`src/rtl/fifo_reader_pkg.sv`:
```
// Shared definitions for the FIFO-to-serial reader: state type, default word
// width and the bit-index width helper.
package fifo_reader_pkg;

    localparam int unsigned DEFAULT_WIDTH = 2;

    typedef enum logic {
        IDLE  = 1'b0,
        SHIFT = 1'b1
    } state_t;

    function automatic int unsigned idx_width(input int unsigned w);
        return (w > 1) ? $clog2(w) : 1;
    endfunction

endpackage

```
`src/rtl/fifo_reader_if.sv`:
```
// Upstream FIFO pop port and downstream serial port of the reader.
interface fifo_reader_if
    import fifo_reader_pkg::*;
#(
    parameter int unsigned WIDTH = DEFAULT_WIDTH
);
    logic             fifo_busy;
    logic [WIDTH-1:0] fifo_rd_data;
    logic             fifo_rd_e;
    logic             ser_valid;
    logic             ser_data;
    logic             ser_last;
    logic             ser_ready;

    modport master (
        input  fifo_busy, fifo_rd_data, ser_ready,
        output fifo_rd_e, ser_valid, ser_data, ser_last
    );

    modport slave (
        output fifo_busy, fifo_rd_data, ser_ready,
        input  fifo_rd_e, ser_valid, ser_data, ser_last
    );
endinterface

```
`src/rtl/fifo_reader_piso_shift.sv`:
```
// Parallel-in serial-out shift register with bit index; load wins over shift.
module fifo_reader_piso_shift
    import fifo_reader_pkg::*;
#(
    parameter int unsigned WIDTH = DEFAULT_WIDTH
) (
    input  logic             clk,
    input  logic             rst,
    input  logic             load,
    input  logic             shift,
    input  logic [WIDTH-1:0] din,
    output logic             bit0,
    output logic             last
);
    localparam int unsigned IDX_W = idx_width(WIDTH);

    logic [WIDTH-1:0] sreg;
    logic [IDX_W-1:0] idx;

    always_ff @(posedge clk) begin
        if (rst) begin
            sreg <= '0;
            idx  <= '0;
        end else if (load) begin
            sreg <= din;
            idx  <= '0;
        end else if (shift) begin
            sreg <= sreg >> 1;
            idx  <= idx + IDX_W'(1);
        end
    end

    assign bit0 = sreg[0];
    assign last = (idx == IDX_W'(WIDTH - 1));

endmodule

```
`src/rtl/fifo_reader.sv`:
```
// Pops words from an upstream FIFO and streams them LSB first, refetching on
// the last bit so back-to-back words leave no gap on ser_valid.
module fifo_reader
    import fifo_reader_pkg::*;
#(
    parameter int unsigned WIDTH = DEFAULT_WIDTH,
    parameter int unsigned CNT_W = 8
) (
    input  logic             clk,
    input  logic             rst,
    input  logic             enable,
    fifo_reader_if.master    bus,
    output logic [CNT_W-1:0] word_count,
    output logic             idle
);
    state_t state, state_nxt;
    logic   fetch_ok;
    logic   xfer;
    logic   load;
    logic   shift;
    logic   count_inc;
    logic   bit0;
    logic   last;

    assign fetch_ok = enable && bus.fifo_busy && !rst;
    assign xfer     = (state == SHIFT) && bus.ser_ready && !rst;

    always_ff @(posedge clk) begin
        if (rst) begin
            state <= IDLE;
        end else begin
            state <= state_nxt;
        end
    end

    always_comb begin
        state_nxt     = state;
        bus.fifo_rd_e = 1'b0;
        load          = 1'b0;
        shift         = 1'b0;
        count_inc     = 1'b0;
        case (state)
            IDLE: begin
                if (fetch_ok) begin
                    bus.fifo_rd_e = 1'b1;
                    load          = 1'b1;
                    state_nxt     = SHIFT;
                end
            end
            SHIFT: begin
                if (xfer) begin
                    if (last) begin
                        count_inc = 1'b1;
                        // Refetch in the same cycle keeps ser_valid continuous
                        if (fetch_ok) begin
                            bus.fifo_rd_e = 1'b1;
                            load          = 1'b1;
                        end else begin
                            state_nxt = IDLE;
                        end
                    end else begin
                        shift = 1'b1;
                    end
                end
            end
            default: state_nxt = IDLE;
        endcase
    end

    always_ff @(posedge clk) begin
        if (rst) begin
            word_count <= '0;
        end else if (count_inc) begin
            word_count <= word_count + CNT_W'(1);
        end
    end

    fifo_reader_piso_shift #(.WIDTH(WIDTH)) u_piso (
        .clk   (clk),
        .rst   (rst),
        .load  (load),
        .shift (shift),
        .din   (bus.fifo_rd_data),
        .bit0  (bit0),
        .last  (last)
    );

    // Outputs are forced quiet during reset even if state has not yet cleared
    assign bus.ser_valid = (state == SHIFT) && !rst;
    assign bus.ser_data  = bus.ser_valid && bit0;
    assign bus.ser_last  = bus.ser_valid && last;
    assign idle          = (state == IDLE) || rst;

endmodule

```
`src/flat_wrapper.sv`:
```
// flat-port wrapper written by rule: the top's interface ports become plain ports
module fifo_reader_flat import fifo_reader_pkg::*;
#(
    parameter int unsigned WIDTH = DEFAULT_WIDTH,
    parameter int unsigned CNT_W = 8
)
  (clk, rst, enable, word_count, idle, bus_fifo_busy, bus_fifo_rd_data, bus_ser_ready, bus_fifo_rd_e, bus_ser_valid, bus_ser_data, bus_ser_last);
  fifo_reader_if #(.WIDTH(WIDTH)) bus_i ();
  input  logic clk;
  input  logic rst;
  input  logic enable;
  output logic [CNT_W-1:0] word_count;
  output logic idle;
  input wire logic [$bits(bus_i.fifo_busy)-1:0] bus_fifo_busy;
  input wire logic [$bits(bus_i.fifo_rd_data)-1:0] bus_fifo_rd_data;
  input wire logic [$bits(bus_i.ser_ready)-1:0] bus_ser_ready;
  output wire logic [$bits(bus_i.fifo_rd_e)-1:0] bus_fifo_rd_e;
  output wire logic [$bits(bus_i.ser_valid)-1:0] bus_ser_valid;
  output wire logic [$bits(bus_i.ser_data)-1:0] bus_ser_data;
  output wire logic [$bits(bus_i.ser_last)-1:0] bus_ser_last;
  assign bus_i.fifo_busy = bus_fifo_busy;
  assign bus_i.fifo_rd_data = bus_fifo_rd_data;
  assign bus_i.ser_ready = bus_ser_ready;
  assign bus_fifo_rd_e = bus_i.fifo_rd_e;
  assign bus_ser_valid = bus_i.ser_valid;
  assign bus_ser_data = bus_i.ser_data;
  assign bus_ser_last = bus_i.ser_last;
  fifo_reader #(.WIDTH(WIDTH), .CNT_W(CNT_W)) u_core (.clk(clk), .rst(rst), .enable(enable), .bus(bus_i), .word_count(word_count), .idle(idle));
endmodule
```
`config.mk`:
```
export PLATFORM = ihp-sg13g2
export DESIGN_NAME = fifo_reader_flat
export DESIGN_NICKNAME = d
export VERILOG_FILES = /design/src/rtl/fifo_reader_pkg.sv /design/src/rtl/fifo_reader_if.sv /design/src/rtl/fifo_reader_piso_shift.sv /design/src/rtl/fifo_reader.sv /design/src/flat_wrapper.sv
export SDC_FILE = /design/constraint.sdc
export NUM_CORES = 1
export LEC_CHECK = 0
export ABC_AREA = 1
export ABC_CLOCK_PERIOD_IN_PS = 1400
export BUFFER_PORTS_ARGS = -buffer_cell sg13g2_buf_1
export CORE_AREA = 18 18 81 84
export CTS_BUF_LIST = sg13g2_buf_4
export DETAILED_ROUTE_END_ITERATION = 7
export DIE_AREA = 0 0 99 102
export GPL_TIMING_DRIVEN = 1
export SETUP_SLACK_MARGIN = 0.3
export SLEW_MARGIN = 20
export SYNTH_ARGS = -nofsm -noshare
export SYNTH_HDL_FRONTEND = slang
export SYNTH_SLANG_ARGS = --single-unit
```
`constraint.sdc`:
```
create_clock -name clk -period 1.4 [get_ports clk]
set_input_delay 0 -clock clk [delete_from_list [all_inputs] [get_ports clk]]
set_output_delay 0 -clock clk [all_outputs]
set_load 0.005 [all_outputs]
```
==> impl_results.html, run 1 <==
<table>
<tr><th>Metric</th><th>Value</th></tr>
<tr><th colspan="2">Clock network</th></tr>
<tr><td>Clock-pin slew reported for the worst setup and hold paths after clock tree synthesis</td><td>0.04 ns</td></tr>
<tr><td>Buffer levels on the longest clock path</td><td>2</td></tr>
<tr><td>CTS HTree Levels</td><td>1</td></tr>
<tr><td>Quantity of hold-fixing buffers added after cts</td><td>0</td></tr>
<tr><td>Later-pin clock latency in the skew report</td><td>around 0.17 ns</td></tr>
<tr><td>Total clock buffers created by CTS</td><td>3</td></tr>
<tr><td>Number of sinks driven by the clock tree</td><td>12</td></tr>
<tr><td>TritonCTS clock tree</td><td>built</td></tr>
<tr><td>Root buf cell</td><td>buf_4</td></tr>
<tr><th colspan="2">STA</th></tr>
<tr><td>Setup violators final</td><td>0</td></tr>
<tr><td>Max-fanout violation count</td><td>0</td></tr>
<tr><td>Sum of negative setup slack</td><td>0 ns</td></tr>
<tr><td>Final-report hold violation count</td><td>0</td></tr>
<tr><td>RSZ-0062 raised after global routing</td><td>false</td></tr>
<tr><td>Clock Skews</td><td>slightly above 0.0004 ns</td></tr>
<tr><td>Final count of pins violating max slew</td><td>0</td></tr>
<tr><td>Post-route fraction of the period consumed by the critical path</td><td>0.7571</td></tr>
<tr><td>Final period demand of the worst path</td><td>roughly 1.1 ns</td></tr>
<tr><td>Timing-limited maximum frequency</td><td>0.9435 GHz</td></tr>
<tr><td>Transition time of the tightest slew-check pin</td><td>0.1805 ns</td></tr>
<tr><td>Worst slew margin</td><td>0.9280</td></tr>
<tr><th colspan="2">GRT</th></tr>
<tr><td>Maximum number of pins on one net before global-route repair</td><td>9</td></tr>
<tr><td>Final global-route overflow total</td><td>0</td></tr>
<tr><td>Vias in the first global route</td><td>552</td></tr>
<tr><td>Gr usage total</td><td>0.03025</td></tr>
<tr><td>Wire length of the first global-routing pass</td><td>3.405 mm</td></tr>
<tr><td>Initial antenna violation count</td><td>0</td></tr>
<tr><th colspan="2">Critical path</th></tr>
<tr><td>Type of element launching the critical path</td><td>flop</td></tr>
<tr><td>Required time at the endpoint of the critical path</td><td>around 1.4 ns</td></tr>
<tr><td>Nature of the critical path endpoint</td><td>flop</td></tr>
<tr><td>Maximum fanout along the worst path</td><td>7</td></tr>
<tr><td>Worst setup path category</td><td>reg2reg</td></tr>
<tr><td>Worst setup slack for register-to-register paths</td><td>0.34 ns</td></tr>
<tr><td>CP Data Arrival Time</td><td>1.09 ns</td></tr>
<tr><th colspan="2">Layout</th></tr>
<tr><td># diodes</td><td>0</td></tr>
<tr><td>Area occupied by registers</td><td>589.7 sq um</td></tr>
<tr><td>Fraction of layout cells with a size suffix above 1</td><td>0.1351</td></tr>
<tr><td>Commonest cells after routing, fill and taps aside</td><td>buf_1, tiehi, dfrbpq_1, inv_1, nor2_1</td></tr>
<tr><td>Cell Count, Final, Fillers Out</td><td>around 110</td></tr>
<tr><td>Layout Area Growth over Synthesis</td><td>32.77%</td></tr>
<tr><td>Number of nets in the finished design</td><td>120</td></tr>
<tr><td>Leading cell type in the layout, fill and taps excluded</td><td>buf_1</td></tr>
<tr><td>Total area of multi-input combinational cells</td><td>435.5 sq um</td></tr>
<tr><td># fillers</td><td>287</td></tr>
<tr><th colspan="2">Drt</th></tr>
<tr><td>Total wirelength of the detailed-routed design</td><td>2.105 mm</td></tr>
<tr><td>Number of search-and-repair iterations in the first detailed-routing pass</td><td>4</td></tr>
<tr><td>Post-detailed-route count of antenna-violating nets</td><td>0</td></tr>
<tr><td>Vias per cell</td><td>5.279</td></tr>
<tr><td>Post-route Metal2 wirelength</td><td>~1.1 mm</td></tr>
<tr><td>Length of routed Metal3 wiring</td><td>837 um</td></tr>
<tr><td>Vias</td><td>586</td></tr>
<tr><td>Remaining design rule violation count</td><td>0</td></tr>
<tr><td>Wire per inst</td><td>18.96 um</td></tr>
<tr><td>Initial DRC Count</td><td>34</td></tr>
<tr><td>Routed wire length on Metal4</td><td>130 um</td></tr>
<tr><th colspan="2">Place</th></tr>
<tr><td>Port Buf Inserts</td><td>19</td></tr>
<tr><td>Placed Cells incl. Taps</td><td>100</td></tr>
<tr><td>GP Congestion</td><td>0.4588</td></tr>
<tr><td>Placed wire-length estimate after detailed placement</td><td>1.672 mm</td></tr>
<tr><th colspan="2">Die</th></tr>
<tr><td>Die Area</td><td>10100 sq um</td></tr>
<tr><td>Number of well taps</td><td>0</td></tr>
<tr><td>Site Rows</td><td>17</td></tr>
<tr><td>Io pins</td><td>20</td></tr>
<tr><td>Floorplan core area</td><td>4010 sq um</td></tr>
<tr><td>Die extent in x</td><td>99 um</td></tr>
<tr><td>Die height</td><td>between 100 and 150 um</td></tr>
<tr><td>Initial standard-cell utilization of the core</td><td>0.2692</td></tr>
<tr><th colspan="2">Synth</th></tr>
<tr><td>Yosys warns</td><td>1</td></tr>
<tr><td>Library cell occupying the most area in the post-synthesis netlist</td><td>dfrbpq_1</td></tr>
<tr><td>Distinct cells, synth</td><td>19</td></tr>
<tr><td>Sequential share of the synthesized area</td><td>0.5445</td></tr>
<tr><td>Top cell type's share of synthesized area</td><td>0.5445</td></tr>
<tr><td>Number of cells produced by synthesis</td><td>70</td></tr>
<tr><td>Main area contributors after synthesis</td><td>dfrbpq_1, nor2_1, nor3_1, inv_1, a21oi_1</td></tr>
<tr><td>Mean cell area of the mapped netlist</td><td>15.42 sq um</td></tr>
<tr><td>Post-synthesis sequential element count</td><td>12</td></tr>
<tr><td>Area of the mapped netlist</td><td>1080 sq um</td></tr>
<tr><th colspan="2">Power</th></tr>
<tr><td>VDD IR max</td><td>2219 uV</td></tr>
<tr><td>Leakage power figure</td><td>161.2 nW</td></tr>
<tr><td>Cell Pwr Density</td><td>456.9 nW/um^2</td></tr>
<tr><th colspan="2">Flow run</th></tr>
<tr><td>Maxcap violations</td><td>0</td></tr>
<tr><th colspan="2">Status</th></tr>
<tr><td>Outcome</td><td>completed</td></tr>
<tr><th colspan="2">Min path</th></tr>
<tr><td>Hold Crit Class</td><td>in2reg</td></tr>
</table>
## final timing paths
| path | startpoint | endpoint | cells past startpoint |
|---|---|---|---|
| max | u_core.state | u_core.word_count[3] | 9 |
| min | bus_fifo_busy | u_core.state | 3 |
| max reg2reg | u_core.state | u_core.word_count[3] | 9 |
| min reg2reg | u_core.u_piso.sreg[1] | u_core.u_piso.sreg[1] | 2 |
## logic make-up after synthesis
group,share of synthesized area
and+or+nand+nor,0.3025
DFF,0.5445
buffers and inverters,0.06218
AOI/OAI and AO/OA,0.08403
other,0.006723
## synthesized netlist by cell type
cell	count
nor2_1	8
nor3_2	2
and2_1	2
nor2b_2	1
nand3_1	4
tiehi	1
o21ai_1	5
nand2_1	5
inv_2	1
nand4_1	1
inv_4	1
nor2_2	1
nor2b_1	3
nor3_1	6
a21oi_1	5
nand2b_1	2
dfrbpq_1	12
inv_1	9
nor4_1	1
## timing repair
action / CTS / global route
setup endpoints to repair: 6 / 5
setup buffers: 1 / 7
resized for setup: 0 / 5
pin swaps: 1 / 6
## report_power, final
part	switching [mW]	internal (mW)
Clock	0.0720	0.0789
Sequential	0.00218	0.470
Combinational	0.0195	0.0119
## sequential cells by signal, summed over array words and instances (netlist names)
register and flops:
u_core.word_count 8, u_core.u_piso.last 1, u_core.state 1, u_core.u_piso.sreg 2
## stage by stage
stage / worst slack (ns) / hold slack (ns) / power [mW] / area (sq um) / util
floorplan: 0.3654 / 0.02774 / 0.4942 / 1159 / -
global placement: 0.3122 / 0.1841 / 0.5049 / 1297 / 0.3235
detailed placement: 0.2460 / 0.2010 / 0.5060 / 1297 / 0.3235
CTS: 0.3500 / 0.01725 / 0.6577 / 1355 / 0.3380
global route: 0.2342 / 0.03671 / 0.6833 / 1433 / 0.3575
finish: 0.3401 / 0.02679 / 0.6549 / 1433 / 0.3575
## critical path: stages (launching register included)
cell and delay [ns]:
dfrbpq_2 0.20, inv_4 0.03, nor2_2 0.05, nand3_1 0.08, buf_4 0.11, buf_1 0.08, nor3_2 0.12, and2_1 0.13
nor2_1 0.04, nor3_1 0.09
## final cells by class
class | count | share of cell area
multi-input combinational | 46 | 0.3038
timing repair buffer | 27 | 0.1443
clock buffer | 3 | 0.03038
sequential | 12 | 0.4114
inverter | 11 | 0.04937
tie | 12 | 0.06076
## routing by layer
metal   vias up  part of all wire  global-route usage
Metal1      309                 -                   -
Metal2      251              0.54             0.07851
Metal3       26              0.40             0.04571
Metal4        0             0.062                   0
Metal5        -                 0                   0
(Power assumes the default switching activity.)
==> run 2: changes to the inputs <==
--- a/config.mk
+++ b/config.mk
@@ -6,7 +6,7 @@
 export NUM_CORES = 1
 export LEC_CHECK = 0
 export ABC_AREA = 1
-export ABC_CLOCK_PERIOD_IN_PS = 1400
+export ABC_CLOCK_PERIOD_IN_PS = 900
 export BUFFER_PORTS_ARGS = -buffer_cell sg13g2_buf_1
 export CORE_AREA = 18 18 81 84
 export CTS_BUF_LIST = sg13g2_buf_4
==> constraint.sdc (replaced) <==
create_clock -name clk -period 0.9 [get_ports clk]
set_input_delay 0 -clock clk [delete_from_list [all_inputs] [get_ports clk]]
set_output_delay 0 -clock clk [all_outputs]
set_load 0.005 [all_outputs]
==> run 2 against run 1 <==
The flow now finishes with violations (setup timing). Non-clock buffer count up 29. Clock power up 65%. First-iteration DRC count down 8.8%. Cell area up 19%. Sequential power up 56%. Register-to-register slack worse by 0.47 ns. Combinational power up 120%. Fmax up 2.9%. Global-route usage up 0.79 points.
==> impl_results.html, run 2 (synthesis results as in run 1) <==
<table>
<tr><th>Metric</th><th>Value</th></tr>
<tr><th colspan="2">STA</th></tr>
<tr><td>Final count of pins violating max slew</td><td>0</td></tr>
<tr><td>RSZ-0062 raised after global routing</td><td>true</td></tr>
<tr><td>PnR worst setup slack</td><td>-0.1298 ns</td></tr>
<tr><td>Max-fanout violation count</td><td>0</td></tr>
<tr><td>Final period demand of the worst path</td><td>1.030 ns</td></tr>
<tr><td>Final-report hold violation count</td><td>0</td></tr>
<tr><td>Clock Skews</td><td>0.004994 ns</td></tr>
<tr><td>Post-route fraction of the period consumed by the critical path</td><td>1.144</td></tr>
<tr><td>Worst slew margin</td><td>0.8888</td></tr>
<tr><td>Transition time of the tightest slew-check pin</td><td>around 0.28 ns</td></tr>
<tr><td>Setup violators final</td><td>12</td></tr>
<tr><td>Worst Hold Slack</td><td>roughly 0.033 ns</td></tr>
<tr><td>Timing-limited maximum frequency</td><td>between 0.9 and 1 GHz</td></tr>
<tr><th colspan="2">Layout</th></tr>
<tr><td>Number of nets in the finished design</td><td>149</td></tr>
<tr><td>Final Util</td><td>0.4258</td></tr>
<tr><td># fillers</td><td>between 200 and 250</td></tr>
<tr><td>Largest registers</td><td>u_core.word_count x8, u_core.u_piso.sreg x2</td></tr>
<tr><td>Max FFs per register</td><td>8</td></tr>
<tr><td>Leading cell type in the layout, fill and taps excluded</td><td>buf_1</td></tr>
<tr><td>Total area of multi-input combinational cells</td><td>482.6 sq um</td></tr>
<tr><td>Register with the most flip-flops</td><td>u_core.word_count</td></tr>
<tr><td>Fraction of layout cells with a size suffix above 1</td><td>0.2340</td></tr>
<tr><td># diodes</td><td>0</td></tr>
<tr><td>Commonest cells after routing, fill and taps aside</td><td>buf_1, tiehi, dfrbpq_1, inv_1, buf_2</td></tr>
<tr><td>Layout Area Growth over Synthesis</td><td>58.15%</td></tr>
<tr><td>Area occupied by registers</td><td>589.7 sq um</td></tr>
<tr><th colspan="2">Drt</th></tr>
<tr><td>Routed wire length on Metal4</td><td>131 um</td></tr>
<tr><td>Initial DRC Count</td><td>31</td></tr>
<tr><td>Number of search-and-repair iterations in the first detailed-routing pass</td><td>4</td></tr>
<tr><td>Remaining design rule violation count</td><td>0</td></tr>
<tr><td>Vias</td><td>around 680</td></tr>
<tr><td>Length of routed Metal3 wiring</td><td>978 um</td></tr>
<tr><td>Vias per cell</td><td>4.851</td></tr>
<tr><td>Post-route Metal2 wirelength</td><td>1.570 mm</td></tr>
<tr><td>Total wirelength of the detailed-routed design</td><td>2.680 mm</td></tr>
<tr><td>Post-detailed-route count of antenna-violating nets</td><td>0</td></tr>
<tr><td>Wire per inst</td><td>19.01 um</td></tr>
<tr><th colspan="2">Power</th></tr>
<tr><td>Switching portion of total power</td><td>0.1577</td></tr>
<tr><td>Combinational fraction of design power</td><td>0.067</td></tr>
<tr><td>Proportion of power drawn by flip-flops and latches</td><td>0.697</td></tr>
<tr><td>Cell Pwr Density</td><td>~620 nW/um^2</td></tr>
<tr><td>Clock share of power</td><td>0.236</td></tr>
<tr><td>Total net switching power</td><td>0.1662 mW</td></tr>
<tr><td>Leakage power figure</td><td>152.4 nW</td></tr>
<tr><td>Internal Pwr Total</td><td>0.8877 mW</td></tr>
<tr><td>VDD IR max</td><td>just under 3000 uV</td></tr>
<tr><th colspan="2">Critical path</th></tr>
<tr><td>Required time at the endpoint of the critical path</td><td>a little under 1 ns</td></tr>
<tr><td>Worst setup path category</td><td>reg2reg</td></tr>
<tr><td>Maximum fanout along the worst path</td><td>4</td></tr>
<tr><td>CP Data Arrival Time</td><td>1.10 ns</td></tr>
<tr><td>Type of element launching the critical path</td><td>flop</td></tr>
<tr><td>Nature of the critical path endpoint</td><td>flop</td></tr>
<tr><th colspan="2">Place</th></tr>
<tr><td>DP Worst Slack</td><td>-0.07782 ns</td></tr>
<tr><td>Placed wire-length estimate after detailed placement</td><td>1.796 mm</td></tr>
<tr><td>GP Congestion</td><td>0.4578</td></tr>
<tr><td>Port Buf Inserts</td><td>19</td></tr>
<tr><th colspan="2">Die</th></tr>
<tr><td>Site Rows</td><td>17</td></tr>
<tr><td>Die Area</td><td>10100 sq um</td></tr>
<tr><td>Initial standard-cell utilization of the core</td><td>0.2692</td></tr>
<tr><td>Die height</td><td>102 um</td></tr>
<tr><td>Io pins</td><td>20</td></tr>
<tr><td>Floorplan core area</td><td>4010 sq um</td></tr>
<tr><td>Number of well taps</td><td>0</td></tr>
<tr><td>Die extent in x</td><td>99 um</td></tr>
<tr><th colspan="2">Clock network</th></tr>
<tr><td>Number of sinks driven by the clock tree</td><td>12</td></tr>
<tr><td>Root buf cell</td><td>buf_4</td></tr>
<tr><td>Quantity of hold-fixing buffers added after cts</td><td>0</td></tr>
<tr><td>Clock-pin slew reported for the worst setup and hold paths after clock tree synthesis</td><td>roughly 0.050 ns</td></tr>
<tr><td>Buffer levels on the longest clock path</td><td>2</td></tr>
<tr><td>CTS HTree Levels</td><td>1</td></tr>
<tr><td>Later-pin clock latency in the skew report</td><td>approximately 0.18 ns</td></tr>
<tr><td>Total clock buffers created by CTS</td><td>3</td></tr>
<tr><td>TritonCTS clock tree</td><td>built</td></tr>
<tr><th colspan="2">GRT</th></tr>
<tr><td>Vias in the first global route</td><td>655</td></tr>
<tr><td>Gr usage total</td><td>0.03817</td></tr>
<tr><td>Maximum number of pins on one net before global-route repair</td><td>8</td></tr>
<tr><td>Initial antenna violation count</td><td>0</td></tr>
<tr><td>Final global-route overflow total</td><td>0</td></tr>
<tr><td>Wire length of the first global-routing pass</td><td>between 4 and 5 mm</td></tr>
<tr><th colspan="2">Status</th></tr>
<tr><td>Failing checks</td><td>setup timing</td></tr>
<tr><td>Outcome</td><td>complete, but fails checks</td></tr>
<tr><th colspan="2">Min path</th></tr>
<tr><td>Hold Crit Class</td><td>in2reg</td></tr>
<tr><th colspan="2">Flow run</th></tr>
<tr><td>Maxcap violations</td><td>0</td></tr>
</table>
run 2: cell types whose count changed in the layout (fill, tap and decap cells not counted), moves of 3 or more:
cell	before	now
buf_1	24	45
buf_2	2	10
nor2_1	8	4
nor2_2	1	5
nor3_1	5	2
nor3_2	3	6
run 2: metal layers:
metal	track usage	share of wire	vias to the layer above
Metal5	0	0	-
Metal4	0	0.049	0
Metal3	0.05574	0.36	26
Metal2	0.1016	0.59	290
Metal1	-	-	368
run 2: repair_timing:
item	4_1_cts	5_1_grt
pin swaps	6	4
endpoints found under the setup margin	17	17
resized for setup	9	13
setup buffers	17	4
run 2: critical path, stage by stage, from the launching register on:
cell	delay [ns]
dfrbpq_2	0.20
inv_4	0.03
nor2_2	0.06
nand3_1	0.12
buf_4	0.12
nor3_2	0.10
nand3_1	0.13
buf_1	0.09
nor2b_1	0.07
run 2: final timing paths:
path                              start                    end  slack (ns)  cells after the start
hold reg to reg   u_core.u_piso.sreg[1]  u_core.u_piso.sreg[1]        0.31                      2
hold / removal      bus_fifo_rd_data[1]  u_core.u_piso.sreg[1]        0.03                      3
setup reg to reg           u_core.state   u_core.word_count[6]       -0.13                      8
setup / recovery           u_core.state   u_core.word_count[6]       -0.13                      8
run 2: layout make-up:
type / instances / share of cell area
flip-flops and latches: 12 / 0.3454
multi-input cells: 46 / 0.2827
tie cells: 12 / 0.05101
inverters: 11 / 0.03932
clock inverters: 1 / 0.003188
repair buffers: 56 / 0.2529
clock buffers: 3 / 0.02550
run 2: per-stage QoR:
step / power, mW / setup TNS [ns] / std cells / area (sq um)
floorplan: 0.7697 / -0.4843 / 81 / 1161
global placement: 0.7917 / -0.1559 / 116 / 1422
detailed placement: 0.7943 / -0.4099 / 116 / 1422
CTS: 1.050 / -0.4592 / 137 / 1631
global route: 1.091 / -2.097 / 141 / 1707
finish: 1.054 / -1.007 / 141 / 1707
run 2: power groups by stage:
stage                     Combinational (mW)  Clock [mW]  Sequential (mW)
final                                 0.0702       0.249            0.735
after global routing                  0.0781       0.279            0.734
after CTS                             0.0625       0.253            0.735
after detailed placement              0.0493           0            0.745
after global placement                0.0470           0            0.745
after floorplan                       0.0255           0            0.744
